Note: the PDK is modified. The flow below ran on IHP SG13G2 with a modified .lib file, in which the cells' delays, pin capacitances and power were randomly rescaled. The results are therefore not those of the original IHP SG13G2. The other PDK files (.lef, .gds, wire RC) are unchanged.

**src/rtl/irq_pkg.sv**
```systemverilog
// irq_pkg
//   Shared constants, enums and helpers for the interrupt acknowledge
//   controller that sits between the peripherals, the 27-channel priority
//   encoder (three groups of nine) and the CPU.
//   Contents:
//     NCH, CHW   channels per group and channel-code width
//     grp_t      group code presented to the CPU (00 = none)
//     state_t    controller FSM states
//     pend_hit   checks that an encoder code names a pending bit
package irq_pkg;

    localparam int NCH = 9;
    localparam int CHW = 4;

    typedef enum logic [1:0] {
        GRP_NONE = 2'b00,
        GRP_A    = 2'b01,
        GRP_B    = 2'b10,
        GRP_C    = 2'b11
    } grp_t;

    typedef enum logic [1:0] {
        IDLE,
        WAIT,
        PRESENT,
        CLEAR
    } state_t;

    // The encoder's code is only trusted when it points inside the group and
    // at a bit that really is pending here; a shift past bit 8 yields zero.
    function automatic logic pend_hit(input logic [NCH-1:0] pend,
                                      input logic [CHW-1:0] idx);
        logic [NCH-1:0] mask;
        mask = NCH'(1) << idx;
        return (idx <= CHW'(NCH-1)) && (|(pend & mask));
    endfunction

endpackage

```
**src/rtl/irq_edge_latch.sv**
```systemverilog
// irq_edge_latch
//   Rising-edge detector plus sticky pending register for one group of
//   request lines. One instance per encoder group.
//   Ports:
//     clk      in   clock, rising edge
//     rst      in   synchronous active-high reset
//     req      in   NCH request lines from the peripherals
//     clr      in   clear strobe for the granted bit
//     clr_idx  in   index of the bit to clear
//     pend     out  NCH sticky pending bits, feeds the encoder
module irq_edge_latch
    import irq_pkg::*;
(
    input  logic           clk,
    input  logic           rst,
    input  logic [NCH-1:0] req,
    input  logic           clr,
    input  logic [CHW-1:0] clr_idx,
    output logic [NCH-1:0] pend
);

    logic [NCH-1:0] req_prev;
    logic [NCH-1:0] set_mask;
    logic [NCH-1:0] clr_mask;

    assign set_mask = req & ~req_prev;
    assign clr_mask = clr ? (NCH'(1) << clr_idx) : '0;

    // Set is OR-ed in after the clear so a fresh edge arriving in the same
    // cycle as the acknowledge is never lost.
    always_ff @(posedge clk) begin
        if (rst) begin
            req_prev <= '0;
            pend     <= '0;
        end else begin
            req_prev <= req;
            pend     <= (pend & ~clr_mask) | set_mask;
        end
    end

endmodule

```
**src/rtl/irq_ack_ctrl.sv**
```systemverilog
// irq_ack_ctrl
//   CPU-side responder for the 27-channel priority interrupt encoder.
//   Latches requests into pending registers that drive the encoder, waits
//   for the encoder to settle, samples its status and presents one vector
//   at a time to the CPU with a valid/ack handshake.
//   Ports:
//     clk, rst               clock and synchronous active-high reset
//     req_a/b/c              request lines per group
//     pa, pb, pc, chan       encoder status and channel code
//     pend_a/b/c             pending bits to the encoder
//     irq_valid/grp/chan     vector presented to the CPU
//     cpu_ack                CPU accepts the vector
//     ack_done               pulse: granted pending bit cleared
//     irq_err                pulse: illegal encoder code or ack timeout
module irq_ack_ctrl
    import irq_pkg::*;
#(
    parameter int SETTLE  = 2,
    parameter int TIMEOUT = 255
) (
    input  logic           clk,
    input  logic           rst,
    input  logic [NCH-1:0] req_a,
    input  logic [NCH-1:0] req_b,
    input  logic [NCH-1:0] req_c,
    input  logic           pa,
    input  logic           pb,
    input  logic           pc,
    input  logic [CHW-1:0] chan,
    output logic [NCH-1:0] pend_a,
    output logic [NCH-1:0] pend_b,
    output logic [NCH-1:0] pend_c,
    output logic           irq_valid,
    output logic [1:0]     irq_grp,
    output logic [CHW-1:0] irq_chan,
    input  logic           cpu_ack,
    output logic           ack_done,
    output logic           irq_err
);

    localparam int CNT_W = 4;
    localparam int TMR_W = 16;

    state_t             state, state_n;
    logic [CNT_W-1:0]   cnt, cnt_n;
    logic [TMR_W-1:0]   timer, timer_n;
    grp_t               grp_q, grp_n;
    logic [CHW-1:0]     chan_q, chan_n;
    grp_t               sel;
    logic [NCH-1:0]     sel_pend;
    logic               clr_a, clr_b, clr_c;

    // Only the granted bit of the granted group is cleared, during CLEAR.
    assign clr_a = (state == CLEAR) && (grp_q == GRP_A);
    assign clr_b = (state == CLEAR) && (grp_q == GRP_B);
    assign clr_c = (state == CLEAR) && (grp_q == GRP_C);

    irq_edge_latch u_lat_a (
        .clk(clk), .rst(rst), .req(req_a), .clr(clr_a), .clr_idx(chan_q), .pend(pend_a)
    );
    irq_edge_latch u_lat_b (
        .clk(clk), .rst(rst), .req(req_b), .clr(clr_b), .clr_idx(chan_q), .pend(pend_b)
    );
    irq_edge_latch u_lat_c (
        .clk(clk), .rst(rst), .req(req_c), .clr(clr_c), .clr_idx(chan_q), .pend(pend_c)
    );

    assign irq_valid = (state == PRESENT);
    assign irq_grp   = (state == PRESENT) ? grp_q : GRP_NONE;
    assign irq_chan  = (state == PRESENT) ? chan_q : '0;
    assign ack_done  = (state == CLEAR);

    always_ff @(posedge clk) begin
        if (rst) begin
            state  <= IDLE;
            cnt    <= '0;
            timer  <= '0;
            grp_q  <= GRP_NONE;
            chan_q <= '0;
        end else begin
            state  <= state_n;
            cnt    <= cnt_n;
            timer  <= timer_n;
            grp_q  <= grp_n;
            chan_q <= chan_n;
        end
    end

    // irq_err is decided combinationally so the pulse lands in the cycle
    // where the fault is detected (last WAIT cycle or last PRESENT cycle).
    always_comb begin
        state_n  = state;
        cnt_n    = cnt;
        timer_n  = timer;
        grp_n    = grp_q;
        chan_n   = chan_q;
        irq_err  = 1'b0;
        sel      = GRP_NONE;
        sel_pend = '0;
        case (state)
            IDLE: begin
                if (|{pend_a, pend_b, pend_c}) begin
                    state_n = WAIT;
                    cnt_n   = CNT_W'(SETTLE - 1);
                end
            end
            WAIT: begin
                if (cnt != '0) begin
                    cnt_n = cnt - CNT_W'(1);
                end else begin
                    if (pa) begin
                        sel      = GRP_A;
                        sel_pend = pend_a;
                    end else if (pb) begin
                        sel      = GRP_B;
                        sel_pend = pend_b;
                    end else if (pc) begin
                        sel      = GRP_C;
                        sel_pend = pend_c;
                    end
                    if (sel == GRP_NONE) begin
                        state_n = IDLE;
                    end else if (pend_hit(sel_pend, chan)) begin
                        state_n = PRESENT;
                        grp_n   = sel;
                        chan_n  = chan;
                        timer_n = '0;
                    end else begin
                        irq_err = 1'b1;
                        state_n = IDLE;
                    end
                end
            end
            PRESENT: begin
                if (cpu_ack) begin
                    state_n = CLEAR;
                end else if (timer >= TMR_W'(TIMEOUT - 1)) begin
                    irq_err = 1'b1;
                    state_n = IDLE;
                end else if (timer != '1) begin
                    timer_n = timer + TMR_W'(1);
                end
            end
            CLEAR: begin
                state_n = IDLE;
            end
            default: begin
                state_n = IDLE;
            end
        endcase
    end

endmodule

```
**config.mk**
```make
export PLATFORM = ihp-sg13g2
export DESIGN_NAME = irq_ack_ctrl
export DESIGN_NICKNAME = d
export VERILOG_FILES = /design/src/rtl/irq_pkg.sv /design/src/rtl/irq_edge_latch.sv /design/src/rtl/irq_ack_ctrl.sv
export SDC_FILE = /design/constraint.sdc
export NUM_CORES = 1
export LEC_CHECK = 0
export BUFFER_PORTS_ARGS = -buffer_cell sg13g2_buf_2
export CORE_MARGIN = 20
export CORE_UTILIZATION = 50
export CTS_CLUSTER_SIZE = 4
export DETAILED_ROUTE_END_ITERATION = 16
export GPL_TIMING_DRIVEN = 1
export LIB_FILES = /design/modified/sg13g2_stdcell_typ_1p20V_25C.lib
export PLACE_DENSITY = 0.83
export REMOVE_ABC_BUFFERS = 1
export SETUP_SLACK_MARGIN = 0.15
export SLEW_MARGIN = 20
export SYNTH_ARGS = -nofsm -noshare
export SYNTH_HDL_FRONTEND = slang
export SYNTH_HIERARCHICAL = 1
export SYNTH_SLANG_ARGS = --single-unit
export TNS_END_PERCENT = 20
```
**constraint.sdc**
```tcl
create_clock -name clk -period 1.2 [get_ports clk]
set_input_delay 0.06 -clock clk [delete_from_list [all_inputs] [get_ports clk]]
set_output_delay 0.06 -clock clk [all_outputs]
set_load 0.02 [all_outputs]
```
**ihp-sg13g2_excerpts/config.mk**
```make
# Excerpt of ihp-sg13g2/config.mk
# The design's config.mk overrides what is set with ?=.
export DONT_USE_CELLS += \
sg13g2_lgcp_1 \
sg13g2_sighold \
sg13g2_slgcp_1 \
sg13g2_dfrbp_2
export IO_PLACER_V ?= Metal2
export IO_PLACER_H ?= Metal3
export MIN_ROUTING_LAYER    ?= Metal2
export MAX_ROUTING_LAYER    ?= Metal5
```
**ihp-sg13g2_excerpts/tech.lef**
```lef
# Excerpt of ihp-sg13g2/lef/sg13g2_tech.lef
LAYER Metal2
  TYPE ROUTING ;
  DIRECTION VERTICAL ;
  PITCH 0.48 ;
  WIDTH 0.20 ;
END Metal2
LAYER Metal3
  TYPE ROUTING ;
  DIRECTION HORIZONTAL ;
  PITCH 0.42 ;
  WIDTH 0.20 ;
END Metal3
LAYER Metal4
  TYPE ROUTING ;
  DIRECTION VERTICAL ;
  PITCH 0.48 ;
  WIDTH 0.20 ;
END Metal4
LAYER Metal5
  TYPE ROUTING ;
  DIRECTION HORIZONTAL ;
  PITCH 0.42 ;
  WIDTH 0.20 ;
END Metal5
# Excerpt of ihp-sg13g2/lef/sg13g2_stdcell.lef
SITE CoreSite
  CLASS CORE ;
  SIZE 0.48 BY 3.78 ;
END CoreSite
```
**ihp-sg13g2_excerpts/setRC.tcl**
```tcl
# Excerpt of ihp-sg13g2/setRC.tcl
# Resistance in kohm and capacitance in pF, per um of wire. Final timing uses extracted values instead.
set_layer_rc -layer Metal2 -resistance 2.53519E-03 -capacitance 1.69121E-04
set_layer_rc -layer Metal3 -resistance 1.54329E-03 -capacitance 1.82832E-04
set_layer_rc -layer Metal4 -resistance 6.31424E-04 -capacitance 1.66454E-04
set_layer_rc -layer Metal5 -resistance 6.84051E-04 -capacitance 8.57431E-05
set_wire_rc -signal -resistance 2.07259E-03 -capacitance 1.73072E-04
set_wire_rc -clock -resistance 2.48603E-03 -capacitance 1.44812E-04
```
**ihp-sg13g2_excerpts/modified/cells.lib**
```liberty
/* modified .lib: these are not the original PDK's values */
/* Excerpt of the modified library that the flow read. It holds, for a selection of cell families,
   the type with the most total area after synthesis of run 1. Some cells of the worst setup path
   after synthesis of run 1 are included. Some of that path's arcs have their delay table, with only
   the index points near the path's slews and loads. Where several tables fit an arc's edges, the
   slowest sets its delay; tables that set no delay on this path are left out. Further tables are
   examples, with their first few index points only. Everything else is left out. */
/* /design/modified/sg13g2_stdcell_typ_1p20V_25C.lib (modified) */
library (sg13g2_stdcell_typ_1p20V_25C) {
  delay_model : table_lookup;
  capacitive_load_unit (1,pf);
  leakage_power_unit : "1pW";
  time_unit : "1ns";
  voltage_unit : "1V";
  nom_voltage : 1.2;
  power_lut_template (POWER_7x7ds1) {
    variable_1 : input_transition_time;
    variable_2 : total_output_net_capacitance;
  }
  lu_table_template (TIMING_DELAY_7x7ds1) {
    variable_1 : input_net_transition;
    variable_2 : total_output_net_capacitance;
  }
  power_lut_template (passive_POWER_7x1ds1) {
    variable_1 : input_transition_time;
  }
  cell (sg13g2_a21o_2) {
    area : 14.5152;
    pin (X) {
      direction : "output";
      function : "((A1*A2)+B1)";
      timing () {
        related_pin : "A2";
        timing_sense : positive_unate;
        timing_type : combinational;
        when : "!B1";
        cell_fall (TIMING_DELAY_7x7ds1) {
          index_1 ("0.0186, 0.0966");
          index_2 ("0.001, 0.0468");
          values ( \
            "0.159621, 0.257924", \
            "0.200336, 0.298714" \
          );
        }
      }
    }
    pin (A1) {
      direction : "input";
      capacitance : 0.00275379;
    }
    pin (A2) {
      direction : "input";
      capacitance : 0.00274776;
    }
    pin (B1) {
      direction : "input";
      capacitance : 0.0026111;
    }
  }
  cell (sg13g2_a21oi_1) {
    area : 9.072;
    cell_leakage_power : 53.8042;
    pin (Y) {
      direction : "output";
      function : "!((A1*A2)+B1)";
    }
    pin (A1) {
      direction : "input";
      capacitance : 0.00286322;
    }
    pin (A2) {
      direction : "input";
      capacitance : 0.00289702;
    }
    pin (B1) {
      direction : "input";
      capacitance : 0.00273438;
    }
  }
  cell (sg13g2_a221oi_1) {
    area : 14.5152;
    pin (Y) {
      direction : "output";
      function : "!((A1*A2)+(B1*B2)+C1)";
      timing () {
        related_pin : "B1";
        timing_sense : negative_unate;
        timing_type : combinational;
        when : "(A1 * !A2 * B2 * !C1)";
        cell_rise (TIMING_DELAY_7x7ds1) {
          index_1 ("0.0186, 0.0966");
          index_2 ("0.001, 0.0234");
          values ( \
            "0.121203, 0.376215", \
            "0.155073, 0.413957" \
          );
        }
      }
      timing () {
        related_pin : "B2";
        timing_sense : negative_unate;
        timing_type : combinational;
        when : "(A1 * !A2 * B1 * !C1)";
        cell_rise (TIMING_DELAY_7x7ds1) {
          index_1 ("0.0186, 0.0966");
          index_2 ("0.001, 0.0234");
          values ( \
            "0.136317, 0.389763", \
            "0.173059, 0.428739" \
          );
        }
      }
    }
    pin (A1) {
      direction : "input";
      capacitance : 0.00281822;
    }
    pin (A2) {
      direction : "input";
      capacitance : 0.00285235;
    }
    pin (B1) {
      direction : "input";
      capacitance : 0.0027783;
    }
    pin (B2) {
      direction : "input";
      capacitance : 0.00286956;
    }
    pin (C1) {
      direction : "input";
      capacitance : 0.0027131;
    }
  }
  cell (sg13g2_and2_1) {
    area : 9.072;
    cell_leakage_power : 79.8138;
    pin (X) {
      direction : "output";
      function : "(A*B)";
      timing () {
        related_pin : "A";
        timing_sense : positive_unate;
        timing_type : combinational;
        cell_rise (TIMING_DELAY_7x7ds1) {
          index_1 ("0.0186, 0.0966");
          index_2 ("0.001, 0.0234, 0.039");
          values ( \
            "0.0662975, 0.135082, 0.178785", \
            "0.0984872, 0.168245, 0.211872" \
          );
        }
      }
    }
    pin (A) {
      direction : "input";
      capacitance : 0.00249171;
    }
    pin (B) {
      direction : "input";
      capacitance : 0.0024854;
    }
  }
  cell (sg13g2_buf_1) {
    area : 7.2576;
    cell_leakage_power : 71.7061;
    pin (X) {
      direction : "output";
      function : "A";
      timing () {
        related_pin : "A";
        timing_sense : positive_unate;
        timing_type : combinational;
        cell_rise (TIMING_DELAY_7x7ds1) {
          index_1 ("0.0186, 0.0966, 0.174");
          index_2 ("0.001, 0.0234, 0.039");
          values ( \
            "0.0337966, 0.0784142, 0.108046", \
            "0.0564225, 0.101475, 0.131155", \
            "0.0705758, 0.11613, 0.145753" \
          );
        }
      }
    }
    pin (A) {
      direction : "input";
      capacitance : 0.00190125;
    }
  }
  cell (sg13g2_dfrbpq_1) {
    area : 48.9888;
    cell_leakage_power : 239.943;
    pin (Q) {
      direction : "output";
      function : "IQ";
      timing () {
        related_pin : "CLK";
        timing_sense : non_unate;
        timing_type : rising_edge;
        cell_fall (TIMING_DELAY_7x7ds1) {
          index_1 ("0.0186, 0.0966");
          index_2 ("0.001, 0.0234, 0.039, 0.0648");
          values ( \
            "0.121885, 0.165203, 0.192547, 0.237679", \
            "0.151596, 0.195014, 0.222466, 0.267574" \
          );
        }
      }
    }
    pin (CLK) {
      direction : "input";
      capacitance : 0.00193878;
      internal_power () {
        rise_power (passive_POWER_7x1ds1) {
          index_1 ("0.0186, 0.0966");
          values ( \
            "0.00972118, 0.00938124" \
          );
        }
      }
    }
    pin (D) {
      direction : "input";
      capacitance : 0.000993734;
    }
    pin (RESET_B) {
      direction : "input";
      capacitance : 0.00356066;
    }
    ff (IQ,IQN) {
      clear : "RESET_B'";
      clocked_on : "CLK";
      next_state : "D";
    }
  }
  cell (sg13g2_inv_1) {
    area : 5.4432;
    cell_leakage_power : 23.3112;
    pin (Y) {
      direction : "output";
      function : "!(A)";
      timing () {
        related_pin : "A";
        timing_sense : negative_unate;
        timing_type : combinational;
        cell_rise (TIMING_DELAY_7x7ds1) {
          index_1 ("0.0186, 0.0966");
          index_2 ("0.001, 0.0234, 0.039");
          values ( \
            "0.0207703, 0.0857459, 0.129418", \
            "0.0402317, 0.128653, 0.174065" \
          );
        }
      }
    }
    pin (A) {
      direction : "input";
      capacitance : 0.00255203;
    }
  }
  cell (sg13g2_mux2_1) {
    area : 18.144;
    cell_leakage_power : 120.706;
    pin (X) {
      direction : "output";
      function : "(!S*A0)+(S*A1)";
      timing () {
        related_pin : "A1";
        timing_sense : positive_unate;
        timing_type : combinational;
        cell_fall (TIMING_DELAY_7x7ds1) {
          index_1 ("0.0186, 0.0966");
          index_2 ("0.001, 0.0234, 0.039");
          values ( \
            "0.102813, 0.182074, 0.221842", \
            "0.136396, 0.216703, 0.256678" \
          );
        }
      }
    }
    pin (A0) {
      direction : "input";
      capacitance : 0.00228005;
    }
    pin (A1) {
      direction : "input";
      capacitance : 0.00236538;
    }
    pin (S) {
      direction : "input";
      capacitance : 0.00414125;
    }
  }
  cell (sg13g2_mux4_1) {
    area : 38.1024;
    pin (X) {
      direction : "output";
      function : "(A0*(!S0*!S1))+(A1*(S0*!S1))+(A2*(!S0*S1))+(A3*(S0*S1))";
      timing () {
        related_pin : "A2";
        timing_sense : positive_unate;
        timing_type : combinational;
        cell_fall (TIMING_DELAY_7x7ds1) {
          index_1 ("0.0186, 0.0966");
          index_2 ("0.001, 0.0234, 0.039");
          values ( \
            "0.180077, 0.265989, 0.307949", \
            "0.213939, 0.299862, 0.342291" \
          );
        }
      }
    }
    pin (A0) {
      direction : "input";
      capacitance : 0.00228157;
    }
    pin (A1) {
      direction : "input";
      capacitance : 0.00226299;
    }
    pin (A2) {
      direction : "input";
      capacitance : 0.00228046;
    }
    pin (A3) {
      direction : "input";
      capacitance : 0.0023311;
    }
    pin (S0) {
      direction : "input";
      capacitance : 0.006764;
    }
    pin (S1) {
      direction : "input";
      capacitance : 0.0041148;
    }
  }
  cell (sg13g2_nand2b_1) {
    area : 9.072;
    cell_leakage_power : 73.3123;
    pin (Y) {
      direction : "output";
      function : "!(!A_N*B)";
      timing () {
        related_pin : "A_N";
        timing_sense : positive_unate;
        timing_type : combinational;
        cell_rise (TIMING_DELAY_7x7ds1) {
          index_1 ("0.0186, 0.0966");
          index_2 ("0.001, 0.0234, 0.039");
          values ( \
            "0.0484436, 0.109334, 0.149808", \
            "0.0794602, 0.140881, 0.181529" \
          );
        }
      }
    }
    pin (A_N) {
      direction : "input";
      capacitance : 0.00213007;
    }
    pin (B) {
      direction : "input";
      capacitance : 0.0028741;
    }
  }
  cell (sg13g2_nor2_2) {
    area : 10.8864;
    pin (Y) {
      direction : "output";
      function : "!(A+B)";
      timing () {
        related_pin : "A";
        timing_sense : negative_unate;
        timing_type : combinational;
        cell_fall (TIMING_DELAY_7x7ds1) {
          index_1 ("0.174, 0.3294");
          index_2 ("0.001, 0.0234");
          values ( \
            "0.0731831, 0.138954", \
            "0.0952879, 0.186224" \
          );
        }
      }
    }
    pin (A) {
      direction : "input";
      capacitance : 0.00400429;
    }
    pin (B) {
      direction : "input";
      capacitance : 0.00386698;
    }
  }
  cell (sg13g2_nor2b_1) {
    area : 9.072;
    cell_leakage_power : 45.5903;
    pin (Y) {
      direction : "output";
      function : "!(A+!B_N)";
      internal_power () {
        related_pin : "B_N";
        rise_power (POWER_7x7ds1) {
          index_1 ("0.0186, 0.0966, 0.174");
          index_2 ("0.001, 0.0234");
          values ( \
            "0.00475877, 0.00494119", \
            "0.0046501, 0.0048836", \
            "0.00461373, 0.0048282" \
          );
        }
      }
    }
    pin (A) {
      direction : "input";
      capacitance : 0.0020172;
    }
    pin (B_N) {
      direction : "input";
      capacitance : 0.00156349;
    }
  }
  cell (sg13g2_o21ai_1) {
    area : 9.072;
    cell_leakage_power : 63.32;
    pin (Y) {
      direction : "output";
      function : "!((A1+A2)*B1)";
      timing () {
        related_pin : "A1";
        timing_sense : negative_unate;
        timing_type : combinational;
        cell_rise (TIMING_DELAY_7x7ds1) {
          index_1 ("0.0186, 0.0966, 0.174");
          index_2 ("0.001, 0.0234");
          values ( \
            "0.0447838, 0.14983", \
            "0.0638834, 0.171541", \
            "0.0763023, 0.190123" \
          );
        }
      }
      internal_power () {
        related_pin : "B1";
        rise_power (POWER_7x7ds1) {
          index_1 ("0.0186, 0.0966");
          index_2 ("0.001, 0.0234");
          values ( \
            "0.00108747, 0.00141724", \
            "0.000988987, 0.00126568" \
          );
        }
      }
    }
    pin (A1) {
      direction : "input";
      capacitance : 0.00300068;
    }
    pin (A2) {
      direction : "input";
      capacitance : 0.00297313;
    }
    pin (B1) {
      direction : "input";
      capacitance : 0.00285657;
    }
  }
  cell (sg13g2_or2_1) {
    area : 9.072;
    cell_leakage_power : 50.5538;
    pin (X) {
      direction : "output";
      function : "(A+B)";
      timing () {
        related_pin : "A";
        timing_sense : positive_unate;
        timing_type : combinational;
        cell_rise (TIMING_DELAY_7x7ds1) {
          index_1 ("0.0186, 0.0966");
          index_2 ("0.001, 0.0234, 0.039");
          values ( \
            "0.0501664, 0.108883, 0.147539", \
            "0.0832421, 0.142425, 0.181127" \
          );
        }
      }
    }
    pin (A) {
      direction : "input";
      capacitance : 0.00241938;
    }
    pin (B) {
      direction : "input";
      capacitance : 0.00225118;
    }
  }
  cell (sg13g2_tiehi) {
    area : 7.2576;
    cell_leakage_power : 24.3878;
    pin (L_HI) {
      direction : "output";
      function : "1";
    }
  }
}
```
# results with the modified .lib
### Word-level counts from Yosys, hierarchy flattened

Cells that the tools add are included.

* register bits: 82
* input port bits: 37
* output and inout port bits: 36
* logic and storage cells: 104

* $add $sub $neg: 2
* magnitude comparators: 2
* equal/unequal tests: 16
* shift-type cells: 2
* multiplexer cells: 38
* bitwise gates (word level): 18
* reductions and logical operators: 15

Operators by type and width (count)
* two-way mux 16 bit: 6
* two-way mux 9 bit: 8
* AND 9 bit: 7
* inverter 9 bit: 6
* one-hot mux 16 bit (2 select lines): 1
* bitwise OR 9 bit: 3
* OR reduction 27 bit: 1
* two-way mux 2 bit: 12
* left shift 1 x 4 -> 9 bit (first input constant): 2
* adder 16 x 1 -> 16 bit (second input constant): 1
* >= comparator 16 x 8 -> 1 bit (second input constant): 1
* inequality test 16 bit (second input constant): 1
* inequality test 2 bit (second input constant): 7
* two-way mux 4 bit: 3
* OR reduction 9 bit: 1
* == test 2 bit (second input constant): 4
* one-hot mux 2 bit (4 select lines): 1
* one-hot mux 4 bit (2 select lines): 1
* AND reduction 7 bit: 1
* AND reduction 3 bit: 2
* two-way mux 1 bit: 5
* == test 2 x 1 -> 1 bit (second input constant): 2
* <= comparator 4 bit (second input constant): 1
* logical AND 1 bit: 4
* 9 further kinds: 12

### Depth between registers and ports, before layout

Gate-level depths: netlist of run 1.

* depth in word-level cells: 12
* gate-level depth with buffers: 8

### Cells and area by module

The synthesis of run 1 kept the hierarchy.

Modules (own cells, without submodules)
* irq_edge_latch: instances 3, cells an instance 68, area each 1386.2 µm², seq. area each 881.8 µm²
* irq_ack_ctrl: instances 1, cells an instance 219, area each 3383.8 µm², seq. area each 1371.7 µm²

### Least setup slack after synthesis of run 1

OpenSTA, ideal clock, no wires.

* kind: register to register
* start: register u_lat_a.pend[7]
* end: register timer[3]
* data arrival time: 1296 ps
* required time: 1086 ps
* slack: -210 ps
* cell stages (with the launch flop): 7
* buffers on the path: 0
* clock period less this slack: 1410 ps
* cells stage by stage: dfrbpq_1 mux2_1 mux4_1 a221oi_1 nor2_2 a21o_2 a221oi_1

* longest elaborated chain between the ends: 8

Ends and longest elaborated chain
* start, declared: line irq_edge_latch.sv:19 `output logic [NCH-1:0] pend`
* start signal, assigned: line irq_edge_latch.sv:37 `pend <= (pend & ~clr_mask) | set_mask;`
* two-way mux 9 bit: line irq_ack_ctrl.sv:111 `if (pa) begin`
* two-way mux 9 bit: line irq_ack_ctrl.sv:108 `if (cnt != '0) begin`
* two-way mux 9 bit: line irq_ack_ctrl.sv:100 `case (state)`
* AND 9 bit: line irq_pkg.sv:35 `return (idx <= CHW'(NCH-1)) && (|(pend & mask));`
* OR reduction 9 bit: line irq_pkg.sv:35
* logical AND 1 bit: line irq_pkg.sv:35
* inequality test 2 bit (no source line)
* AND reduction 7 bit (no source line)
* end signal, assigned: line irq_ack_ctrl.sv:83 `timer <= timer_n;`
* end, declared: line irq_ack_ctrl.sv:46 `logic [TMR_W-1:0] timer, timer_n;`

No other way between the ends. The select of a mux whose other input is x is not followed.
A chain may end at the register's enable or synchronous reset.

### Final worst setup path of run 1

* start: register u_lat_b.pend[2]
* end: register timer[3]

* longest elaborated chain between the ends: 9

Ends and longest elaborated chain
* start, declared: line irq_edge_latch.sv:19
* start signal, assigned: line irq_edge_latch.sv:37
* two-way mux 9 bit: line irq_ack_ctrl.sv:114 `end else if (pb) begin`
* two-way mux 9 bit: line irq_ack_ctrl.sv:111
* two-way mux 9 bit: line irq_ack_ctrl.sv:108
* two-way mux 9 bit: line irq_ack_ctrl.sv:100
* AND 9 bit: line irq_pkg.sv:35
* OR reduction 9 bit: line irq_pkg.sv:35
* logical AND 1 bit: line irq_pkg.sv:35
* inequality test 2 bit (no source line)
* AND reduction 7 bit (no source line)

No other way between the ends. The select of a mux whose other input is x is not followed.

### Use of the excerpt's cells after synthesis of run 1

Cells by type
* dfrbpq_1: count 82, area of all instances 4017.1 µm²
* nor2b_1: count 45, area of all instances 408.2 µm²
* o21ai_1: count 32, area of all instances 290.3 µm²
* a21oi_1: count 31, area of all instances 281.2 µm²
* nand2b_1: count 31, area of all instances 281.2 µm²
* mux2_1: count 13, area of all instances 235.9 µm²
* mux4_1: count 5, area of all instances 190.5 µm²
* and2_1: count 16, area of all instances 145.2 µm²
* inv_1: count 19, area of all instances 103.4 µm²
* a221oi_1: count 6, area of all instances 87.1 µm²
* buf_1: count 11, area of all instances 79.8 µm²
* or2_1: count 7, area of all instances 63.5 µm²
* tiehi: count 4, area of all instances 29.0 µm²
* a21o_2: count 1, area of all instances 14.5 µm²
* nor2_2: count 1, area of all instances 10.9 µm²
* other types (18): count 119, area of all instances 1304.5 µm²
* all cells: count 423, area of all instances 7542.4 µm²

### Cell delays on the worst setup path before layout of run 1

OpenSTA, ideal clock, no wires.

* kind: register to register
* clock arrival at the launching flip-flop: 0.0000 ns

Arc by arc
* dfrbpq_1: timing arc CLK->Q, edge in and out rise->fall, slew at the input 0.0000 ns, load capacitance 0.0272 pF, arc delay 0.1647 ns, output arrival 0.1647 ns
* mux2_1: timing arc A1->X, edge in and out fall->fall, slew at the input 0.0711 ns, load capacitance 0.0022 pF, arc delay 0.1299 ns, output arrival 0.2946 ns
* mux4_1: timing arc A2->X, edge in and out fall->fall, slew at the input 0.0363 ns, load capacitance 0.0056 pF, arc delay 0.2056 ns, output arrival 0.5002 ns
* a221oi_1: timing arc B1->Y, edge in and out fall->rise, slew at the input 0.0494 ns, load capacitance 0.0125 pF, arc delay 0.2665 ns, output arrival 0.7667 ns
* nor2_2: timing arc A->Y, edge in and out rise->fall, slew at the input 0.2841 ns, load capacitance 0.0139 pF, arc delay 0.1371 ns, output arrival 0.9038 ns
* a21o_2: timing arc A2->X, edge in and out fall->fall, slew at the input 0.0948 ns, load capacitance 0.0172 pF, arc delay 0.2341 ns, output arrival 1.1379 ns
* a221oi_1: timing arc B2->Y, edge in and out fall->rise, slew at the input 0.0659 ns, load capacitance 0.0010 pF, arc delay 0.1584 ns, output arrival 1.2963 ns

* data arrival time: 1.2963 ns
* required time: 1.0860 ns
* slack: -0.2103 ns

# results with the modified .lib
==> results.py, run 1 <==
metrics = {
    "critical_path": {
        "worstSetupEndpoint": "timer[3]",
        "crit_path_start": "u_lat_b/pend[2]",
        "setup.worst_path.start_class": "flop",
        "crit_type": "reg -> reg",
        "required_ns": 1.27,
        "crit_path_max_fanout": 4,
        "reg2reg_depth": 8,
        "r2r_slack_ns": -0.15,
        "reg2reg_from": "u_lat_b/pend[2]",
        "crit_arrival_ns": 1.43,
        "reg2reg_to": "timer[3]",
        "endpoint_kind": "flop",
    },
    "timing": {
        "hold_violations": 0,
        "whs_ns": 0.0847,
        "tightest_slew_ns": 0.253,
        "finalWorstSetupSlack_ns": -0.153,
        "finalSetupViolCount": 17,
        "period_needed_ns": 1.35,
        "rsz0062_at_grt": "true",
        "fmax_mhz": 739,
        "min_period_over_period_pct": 113,
        "drv_fanout": 1,
        "fin_skew_ns": 0.00296,
        "final_max_slew_viol_count": 0,
        "relSlewSlack_pct": 89.9,
    },
    "global_route": {
        "grt_max_degree": 17,
        "track_usage_pct": 8.78,
        "first_global_vias": 3954,
        "antenna_found_initial": 0,
        "grt_pass1_wl_um": 26200,
        "grt.overflow.total": 0,
    },
    "place": {
        "gp_congestion": 0.541,
        "dp_cells": 643,
        "dp_hpwl_um": 13000,
        "io_buffers": 72,
        "post-place-ws_ns": -0.142,
    },
    "clock_network": {
        "cts.htree.levels": 4,
        "clock_latency_ns": 0.20,
        "clock-root-buffer": "buf_4",
        "cts_buffers": 17,
        "clock_sinks": 82,
        "cts_tree": "done",
        "clkTransAtPathRegs_ns": 0.02,
        "cts_buffer_depth": 2,
    },
    "synth": {
        "yosys-top-cells-area": "dfrbpq_1, nor2b_1, o21ai_1",
        "syn_inst": 423,
        "yosysWarnings": 6,
        "postSynthAreaPerCell_um2": 17.8,
        "synth_top_area_share_pct": 53.3,
        "ys_types": 33,
        "syn_area_um2": 7540,
        "synth_top_area_cell": "dfrbpq_1",
        "ys_ff_latch": 82,
        "ys_seq_area_share_pct": 53.3,
    },
    "status": {
        "outcome": "complete, but fails checks",
        "failed_checks": "max-fanout violations, negative setup slack",
    },
    "pwr": {
        "power_w": 0.00536,
        "pwr-share-seq_pct": 64.3,
        "leakage_nw": 148,
        "ir_drop_uv": 19000,
        "p_per_area_nw_per_um2": 512,
        "power.switching_w": 0.00105,
        "p_comb_share_pct": 12.4,
        "p_int_w": 0.00431,
        "p_sw_share_pct": 19.6,
        "pwr-share-clk_pct": 23.3,
    },
    "floorplanning": {
        "die-area_um2": 26500,
        "initial_core_util_pct": 52.6,
        "die_y_um": 163,
        "core-area_um2": 14300,
        "io_pins": 73,
        "tapCellCount": 0,
        "die_w_um": 163,
        "rows": 31,
    },
    "cells_and_area": {
        "final_cell_mix": "buf_2, buf_1, tiehi",
        "drive_gt1_share_pct": 21.8,
        "fillers": 618,
        "area_delta_synth_final_pct": 38.8,
        "layout_commonest_cell": "buf_2",
        "fin_cells": 711,
        "nets": 736,
        "diodes": 0,
    },
    "detailed_routing": {
        "drtIter0Drc": 217,
        "drc": 0,
        "avgViaCountPerCell": 5.61,
        "wl_um": 17100,
        "vias": 3992,
        "drt-pass1-iter-count": 4,
        "wire_per_inst_um": 24.0,
        "drtAntennaViolNets": 0,
    },
    "min_path": {
        "hold_path_class": "in -> reg",
    },
    "run": {
        "cap_violations": 0,
    },
}
-- registers in the layout, summed over array words and instances (netlist names) --
| register | count |
|---|---|
| u_lat_a/req_prev | 9 |
| state | 2 |
| u_lat_b/req_prev | 9 |
| chan_q | 4 |
| u_lat_c/pend | 9 |
| u_lat_b/pend | 9 |
| cnt | 4 |
| grp_q | 2 |
| u_lat_a/pend | 9 |
| timer | 16 |
| u_lat_c/req_prev | 9 |
-- synthesized netlist by cell type --
| master | instances |
|---|---|
| buf_8 | 1 |
| or4_1 | 1 |
| a22oi_1 | 2 |
| nor3_2 | 7 |
| mux4_1 | 5 |
| buf_2 | 1 |
| nand4_1 | 4 |
| nand3b_1 | 4 |
| a21oi_2 | 1 |
| and4_1 | 2 |
| nand3_1 | 5 |
| or2_1 | 7 |
| dfrbpq_1 | 82 |
| a221oi_1 | 6 |
| a21oi_1 | 31 |
| nor4_1 | 11 |
| nor2_2 | 1 |
| o21ai_1 | 32 |
| and2_1 | 16 |
| buf_1 | 11 |
| nor4_2 | 9 |
| and3_1 | 7 |
| a21o_2 | 1 |
| nor2_1 | 24 |
| inv_1 | 19 |
| mux2_1 | 13 |
| nor2b_1 | 45 |
| nor3_1 | 14 |
| or3_1 | 4 |
| tiehi | 4 |
| nand2b_2 | 3 |
| nand2_1 | 19 |
| nand2b_1 | 31 |
-- routing by layer --
| layer | up-vias | routed length (um) | global-route usage (%) |
|---|---|---|---|
| Metal2 | 1826 | 9300 | 23.9 |
| Metal5 | - | 0 | 0 |
| Metal1 | 2028 | - | - |
| Metal3 | 138 | 7000 | 12.5 |
| Metal4 | 0 | 776 | 0.104 |
-- kinds of logic after synthesis --
logic type      count (synthesis)  share of synthesized area [%]
mux                            18                           5.65
other cells                     4                          0.385
flops                          82                           53.3
compound gates                 73                           9.40
simple gates                  214                           28.4
buf+inv                        32                           2.86
-- metrics by stage --
stage	cell area, um^2	utilization [%]	setup TNS [ns]
2_1_floorplan	8000	-	-2.01
3_3_place_gp	9260	64.6	-1.23
3_5_place_dp	9260	64.6	-1.71
4_1_cts	10400	72.2	-1.28
5_1_grt	10500	73.0	-3.17
6_report	10500	73.0	-1.48
-- power groups by stage --
stage | Clock, W | Combinational [W] | Sequential [W]
after detailed placement | 0 | 0.000571 | 0.00346
after floorplan | 0 | 0.000276 | 0.00351
after global placement | 0 | 0.000550 | 0.00346
after global routing | 0.00139 | 0.000729 | 0.00346
final | 0.00125 | 0.000665 | 0.00345
after CTS | 0.00129 | 0.000626 | 0.00345
-- timing repair --
item,in CTS,in global routing
endpoints found under the hold margin,26,1
setup endpoints to repair,41,55
setup buffers,8,2
pin swaps,27,29
hold buffers,26,1
resized for setup,21,20
-- worst min-delay path by stage --
stage,start,cells after the start,to
6_report,cpu_ack,3,state[0]
5_1_grt,cpu_ack,3,state[0]
4_1_cts,req_a[8],2,u_lat_a/req_prev[8]
3_5_place_dp,req_a[3],2,u_lat_a/req_prev[3]
3_3_place_gp,req_a[3],2,u_lat_a/req_prev[3]
2_1_floorplan,rst,1,u_lat_a/req_prev[0]
-- worst max-delay path, cell delays in order, from the launching register on --
cell and delay (ns):
dfrbpq_1 0.13, mux4_1 0.20, nand2b_1 0.08, a221oi_1 0.21, buf_1 0.07, buf_1 0.04
nand3_1 0.07, a21o_2 0.22, a221oi_1 0.20
-- layout make-up --
cell class                      count  area (um^2)  share of cell area (%)
Sequential cell                    82         4020                    38.4
Multi-Input combinational cell    305         3410                    32.6
Timing Repair Buffer              192         1840                    17.6
Tie cell                           82          595                    5.69
Clock buffer                       31          494                    4.72
Inverter                           19          105                    1.01
No activity file was read; power rests on OpenSTA's default activity.
==> inputs of run 2 (changes only) <==
==> constraint.sdc (replaced) <==
create_clock -name clk -period 1.1 [get_ports clk]
set_input_delay 0.055 -clock clk [delete_from_list [all_inputs] [get_ports clk]]
set_output_delay 0.055 -clock clk [all_outputs]
set_load 0.02 [all_outputs]
# results with the modified .lib
==> run 2 against run 1 <==
The run still ends with max-fanout violations, negative setup slack unresolved. Wire length rose by 6.5%. Fmax fell by 0.90%. Sequential power rose by 8.7%. Die area did not move. Clock-buffer cell count did not move. Sequential share of layout area fell by 0.69 points. Largest cell class unchanged. Largest power group unchanged.
==> results.py, run 2 (synthesized netlist as in run 1, its figures left out) <==
metrics = {
    "place": {
        "io_buffers": 72,
        "post-place-ws_ns": -0.268,
        "gp_congestion": 0.544,
        "dp_hpwl_um": 13300,
    },
    "cells_and_area": {
        "nets": 765,
        "area_delta_synth_final_pct": 41.4,
        "layout_commonest_cell": "buf_1",
        "diodes": 0,
        "largest_register": "timer",
        "multi_input_area_um2": 3400,
        "drive_gt1_share_pct": 20.9,
        "regArea_um2": 4020,
        "fillers": 597,
        "final_cell_mix": "buf_1, buf_2, tiehi",
        "largest_reg_flops": 16,
    },
    "timing": {
        "rsz0062_at_grt": "true",
        "final_max_slew_viol_count": 0,
        "tightest_slew_ns": 0.241,
        "hold_violations": 0,
        "fin_skew_ns": 0.00255,
        "finalSetupViolCount": 25,
        "setup_tns_ns": -4.29,
        "fmax_mhz": 733,
        "relSlewSlack_pct": 90.4,
        "drv_fanout": 1,
        "period_needed_ns": 1.36,
        "min_period_over_period_pct": 124,
        "finalWorstSetupSlack_ns": -0.265,
    },
    "clock_network": {
        "clock-root-buffer": "buf_4",
        "cts_tree": "done",
        "cts_buffer_depth": 2,
        "cts_buffers": 17,
        "clock_latency_ns": 0.20,
        "clkTransAtPathRegs_ns": 0.02,
        "cts.htree.levels": 4,
        "clock_sinks": 82,
    },
    "min_path": {
        "hold_path_class": "in -> reg",
    },
    "run": {
        "cap_violations": 0,
    },
    "floorplanning": {
        "initial_core_util_pct": 52.6,
        "rows": 31,
        "core-area_um2": 14300,
        "die_y_um": 163,
        "tapCellCount": 0,
        "die_w_um": 163,
        "die-area_um2": 26500,
        "io_pins": 73,
    },
    "detailed_routing": {
        "avgViaCountPerCell": 5.63,
        "drc": 0,
        "vias": 4165,
        "wire_per_inst_um": 24.6,
        "drtAntennaViolNets": 0,
        "drt-pass1-iter-count": 4,
        "drtIter0Drc": 224,
        "wl_um": 18200,
    },
    "global_route": {
        "track_usage_pct": 9.41,
        "grt_pass1_wl_um": 28000,
        "first_global_vias": 4170,
        "grt_max_degree": 17,
        "antenna_found_initial": 0,
        "grt.overflow.total": 0,
    },
    "status": {
        "failed_checks": "max-fanout violations, negative setup slack",
        "outcome": "complete, but fails checks",
    },
    "pwr": {
        "ir_drop_uv": 9070,
        "leakage_nw": 147,
        "p_per_area_nw_per_um2": 550,
    },
    "critical_path": {
        "crit_path_max_fanout": 2,
        "endpoint_kind": "flop",
        "crit_type": "reg -> reg",
        "setup.worst_path.start_class": "flop",
        "required_ns": 1.21,
        "crit_arrival_ns": 1.47,
    },
}
-- run 2: cell types whose count changed in the layout (fill, tap and decap cells not counted), moves of 2 or more --
cell     delta
buf_1      +26
buf_2       +4
a21oi_1     +2
a21oi_2     -2
-- run 2: critical path: stages (launching register included) --
cell and delay (ns):
dfrbpq_1 0.13, mux4_1 0.19, and3_1 0.08, a221oi_1 0.19, buf_1 0.08, buf_1 0.04, and3_1 0.12, buf_2 0.05
buf_1 0.04, buf_1 0.04, buf_1 0.05, buf_1 0.04, buf_1 0.04, buf_1 0.04, or3_1 0.07, a21oi_2 0.06
-- run 2: area by class of cell --
class                           count  area share (%)
Clock buffer                       31            4.63
Inverter                           19            1.02
Multi-Input combinational cell    305            31.9
Sequential cell                    82            37.7
Timing Repair Buffer              221            19.1
Tie cell                           82            5.58
-- run 2: metal layers --
metal | GRT usage, % | wire, um | vias to the layer above
Metal2 | 25.5 | 9840 | 1867
Metal3 | 13.2 | 7110 | 206
Metal1 | - | - | 2090
Metal5 | 0 | 19 | -
Metal4 | 0.466 | 1200 | 2
-- run 2: worst paths after layout --
kind | startpoint | endpoint | depth (start not counted) | slack (ns)
worst min register to register | timer[12] | timer[12] | 1 | 0.23
worst max-delay path | u_lat_c/pend[2] | grp_q[1] | 15 | -0.26
worst min-delay path | cpu_ack | state[1] | 3 | 0.1
worst max register to register | u_lat_c/pend[2] | grp_q[1] | 15 | -0.26
-- run 2: power breakdown --
part,switching [W],internal [W]
Sequential,0.0000459,0.00371
Combinational,0.000447,0.000315
Clock,0.000658,0.000688
Total,0.00115,0.00471
-- run 2: per-stage QoR --
| step | area, um^2 | total power (W) | hold slack (ns) | utilization, % | std cells |
|---|---|---|---|---|---|
| after floorplan | 8000 | 0.00413 | 0.102 | - | 488 |
| after detailed placement | 9430 | 0.00442 | 0.192 | 65.8 | 666 |
| after global placement | 9430 | 0.00439 | 0.191 | 65.8 | 666 |
| after CTS | 10600 | 0.00584 | 0.00472 | 73.6 | 736 |
| after global routing | 10700 | 0.00609 | 0.0813 | 74.3 | 740 |
| final | 10700 | 0.00586 | 0.0976 | 74.3 | 740 |
-- run 2: what timing repair did --
| action | CTS | global route |
|---|---|---|
| hold buffers | 26 | 1 |
| hold endpoints to repair | 27 | 1 |
| setup buffers | 13 | 3 |
| setup endpoints to repair | 55 | 55 |
| resized for setup | 23 | 16 |
| pin swaps | 40 | 15 |
==> inputs of run 3 (changes only) <==
--- a/config.mk
+++ b/config.mk
@@ -6,7 +6,7 @@
 export NUM_CORES = 1
 export LEC_CHECK = 0
 export BUFFER_PORTS_ARGS = -buffer_cell sg13g2_buf_2
-export CORE_MARGIN = 20
+export CORE_MARGIN = 35
 export CORE_UTILIZATION = 50
 export CTS_CLUSTER_SIZE = 4
 export DETAILED_ROUTE_END_ITERATION = 16
# results with the modified .lib
==> run 3 against run 2 <==
The flow still finishes with violations (max-fanout violations, negative setup slack). Non-clock buffer count down 6. Setup slack better by 0.0015 ns. Core utilization shrank 0.37 points. Sequential share of layout area grew 0.15 points. Global-route usage fell by 2.6 points.
==> results.py, run 3 (synthesized netlist as in run 1, its figures left out) <==
metrics = {
    "critical_path": {
        "crit_path_max_fanout": 2,
        "crit_arrival_ns": 1.46,
        "reg2reg_depth": 14,
        "reg2reg_to": "grp_q[1]",
        "reg2reg_from": "u_lat_b/pend[3]",
        "r2r_slack_ns": -0.26,
        "endpoint_kind": "flop",
        "crit_path_cell_trace": "mux4_1 -> nand2b_1 -> a221oi_1 -> buf_1 -> buf_1 -> and3_1 -> buf_1 -> buf_1 -> buf_1 -> buf_1 -> buf_1 -> buf_1 -> or3_1 -> a21oi_2",
        "crit_type": "reg -> reg",
        "path_common_cell": "buf_1",
        "required_ns": 1.20,
        "slowest_stage": "mux4_1",
        "slowest_delay_ns": 0.20,
        "setup.worst_path.start_class": "flop",
    },
    "timing": {
        "rsz0062_at_grt": "true",
        "fin_skew_ns": 0.00290,
        "whs_ns": 0.0134,
        "setup_tns_ns": -4.26,
        "final_max_slew_viol_count": 0,
        "finalWorstSetupSlack_ns": -0.263,
        "fmax_mhz": 733,
        "drv_fanout": 1,
        "finalSetupViolCount": 28,
        "min_period_over_period_pct": 124,
        "period_needed_ns": 1.36,
        "tightest_slew_ns": 0.215,
        "relSlewSlack_pct": 91.4,
        "hold_violations": 0,
    },
    "cells_and_area": {
        "layout_commonest_cell": "buf_1",
        "largest_register": "timer",
        "fillers": 609,
        "final_cell_mix": "buf_1, buf_2, dfrbpq_1, tiehi, nor2b_1",
        "drive_gt1_share_pct": 19.8,
        "regArea_um2": 4020,
        "multi_input_area_um2": 3410,
        "nets": 759,
        "largest_reg_flops": 16,
        "diodes": 0,
        "area_delta_synth_final_pct": 40.7,
    },
    "detailed_routing": {
        "wl_um": 18900,
        "wire_per_inst_um": 25.8,
        "drtAntennaViolNets": 0,
        "vias": 4106,
        "drtIter0Drc": 260,
        "drc": 0,
        "drt-pass1-iter-count": 4,
        "avgViaCountPerCell": 5.59,
    },
    "pwr": {
        "pwr-share-clk_pct": 23.2,
        "ir_drop_uv": 11600,
        "pwr-share-seq_pct": 63.9,
        "p_per_area_nw_per_um2": 553,
        "p_sw_share_pct": 19.9,
        "p_comb_share_pct": 12.8,
        "power_w": 0.00587,
        "p_int_w": 0.00471,
        "leakage_nw": 146,
        "power.switching_w": 0.00117,
    },
    "floorplanning": {
        "rows": 31,
        "io_pins": 73,
        "die_w_um": 193,
        "tapCellCount": 0,
        "core-area_um2": 14300,
        "die_y_um": 193,
        "initial_core_util_pct": 52.6,
        "die-area_um2": 37200,
    },
    "clock_network": {
        "cts.htree.levels": 4,
        "clock_latency_ns": 0.20,
        "clock-root-buffer": "buf_4",
        "clock_sinks": 82,
        "clkTransAtPathRegs_ns": 0.02,
        "cts_tree": "done",
        "cts_buffer_depth": 2,
        "cts_buffers": 17,
    },
    "status": {
        "failed_checks": "max-fanout violations, negative setup slack",
        "outcome": "complete, but fails checks",
    },
    "place": {
        "io_buffers": 72,
        "dp_hpwl_um": 14100,
        "gp_congestion": 0.539,
    },
    "run": {
        "cap_violations": 0,
    },
    "global_route": {
        "grt.overflow.total": 0,
        "antenna_found_initial": 0,
        "grt_max_degree": 17,
        "grt_pass1_wl_um": 28600,
        "track_usage_pct": 6.83,
        "first_global_vias": 4125,
    },
    "min_path": {
        "hold_start": "rst",
        "min_delay_path_depth": 2,
        "min_to": "state[0]",
        "hold_path_class": "in -> reg",
    },
}
-- run 3: cell types whose count changed in the layout (fill, tap and decap cells not counted), moves of 2 or more --
cell      before  now
dfrbpq_1      80   82
buf_1        113  115
buf_2         93   84
a21oi_1       25   27
dfrbpq_2       2    0
a21oi_2        7    5
-- run 3: metrics by stage --
step	instance area, um^2	util (%)	worst slack (ns)	std cells
2_1_floorplan	8000	-	-0.310	488
3_3_place_gp	9430	65.7	-0.206	666
3_5_place_dp	9430	65.7	-0.277	666
4_1_cts	10500	73.4	-0.230	734
5_1_grt	10600	74.0	-0.346	734
6_report	10600	74.0	-0.263	734
-- run 3: how the worst max path moves through the flow --
stage / slack (ns) / start / to
2_1_floorplan: -0.31 / u_lat_a/pend[7] / timer[3]
3_3_place_gp: -0.21 / chan[0] / timer[4]
3_5_place_dp: -0.28 / chan[0] / timer[3]
4_1_cts: -0.23 / u_lat_b/pend[2] / irq_err
5_1_grt: -0.35 / u_lat_c/pend[2] / irq_err
6_report: -0.26 / u_lat_b/pend[3] / grp_q[1]
-- run 3: area by class of cell --
class	count	area share, %
sequential	82	37.9
timing repair buffer	215	18.7
clock buffer	31	4.65
tie	82	5.61
inverter	19	1.03
multi-input combinational	305	32.1
-- run 3: power groups by stage --
| stage | registers, W | clock network [W] | logic, W |
|---|---|---|---|
| floorplan | 0.00382 | 0 | 0.000301 |
| global placement | 0.00377 | 0 | 0.000627 |
| detailed placement | 0.00377 | 0 | 0.000651 |
| CTS | 0.00375 | 0.00138 | 0.000715 |
| global route | 0.00376 | 0.00150 | 0.000837 |
| finish | 0.00375 | 0.00136 | 0.000752 |
-- run 3: metal layers --
layer	wire length [um]	global-route usage [%]	vias to the layer above
Metal2	10300	18.3	1852
Metal4	1040	0.260	2
Metal5	31	0	-
Metal3	7560	9.76	180
Metal1	-	-	2072
-- run 3: repair_timing --
item,4_1_cts,5_1_grt
endpoints found under the hold margin,28,0
endpoints found under the setup margin,55,55
setup buffers,10,0
hold buffers,27,0
gates resized for setup,21,13
pin swaps,29,35
-- run 3: critical path, delay by kind of cell (launching register included) --
family / cells / cell delay [ns]
buffers and inverters: 8 / 0.40
AO/OA/AOI/OAI: 2 / 0.27
AND/OR/NAND/NOR: 3 / 0.26
multiplexers: 1 / 0.20
flip-flops: 1 / 0.14
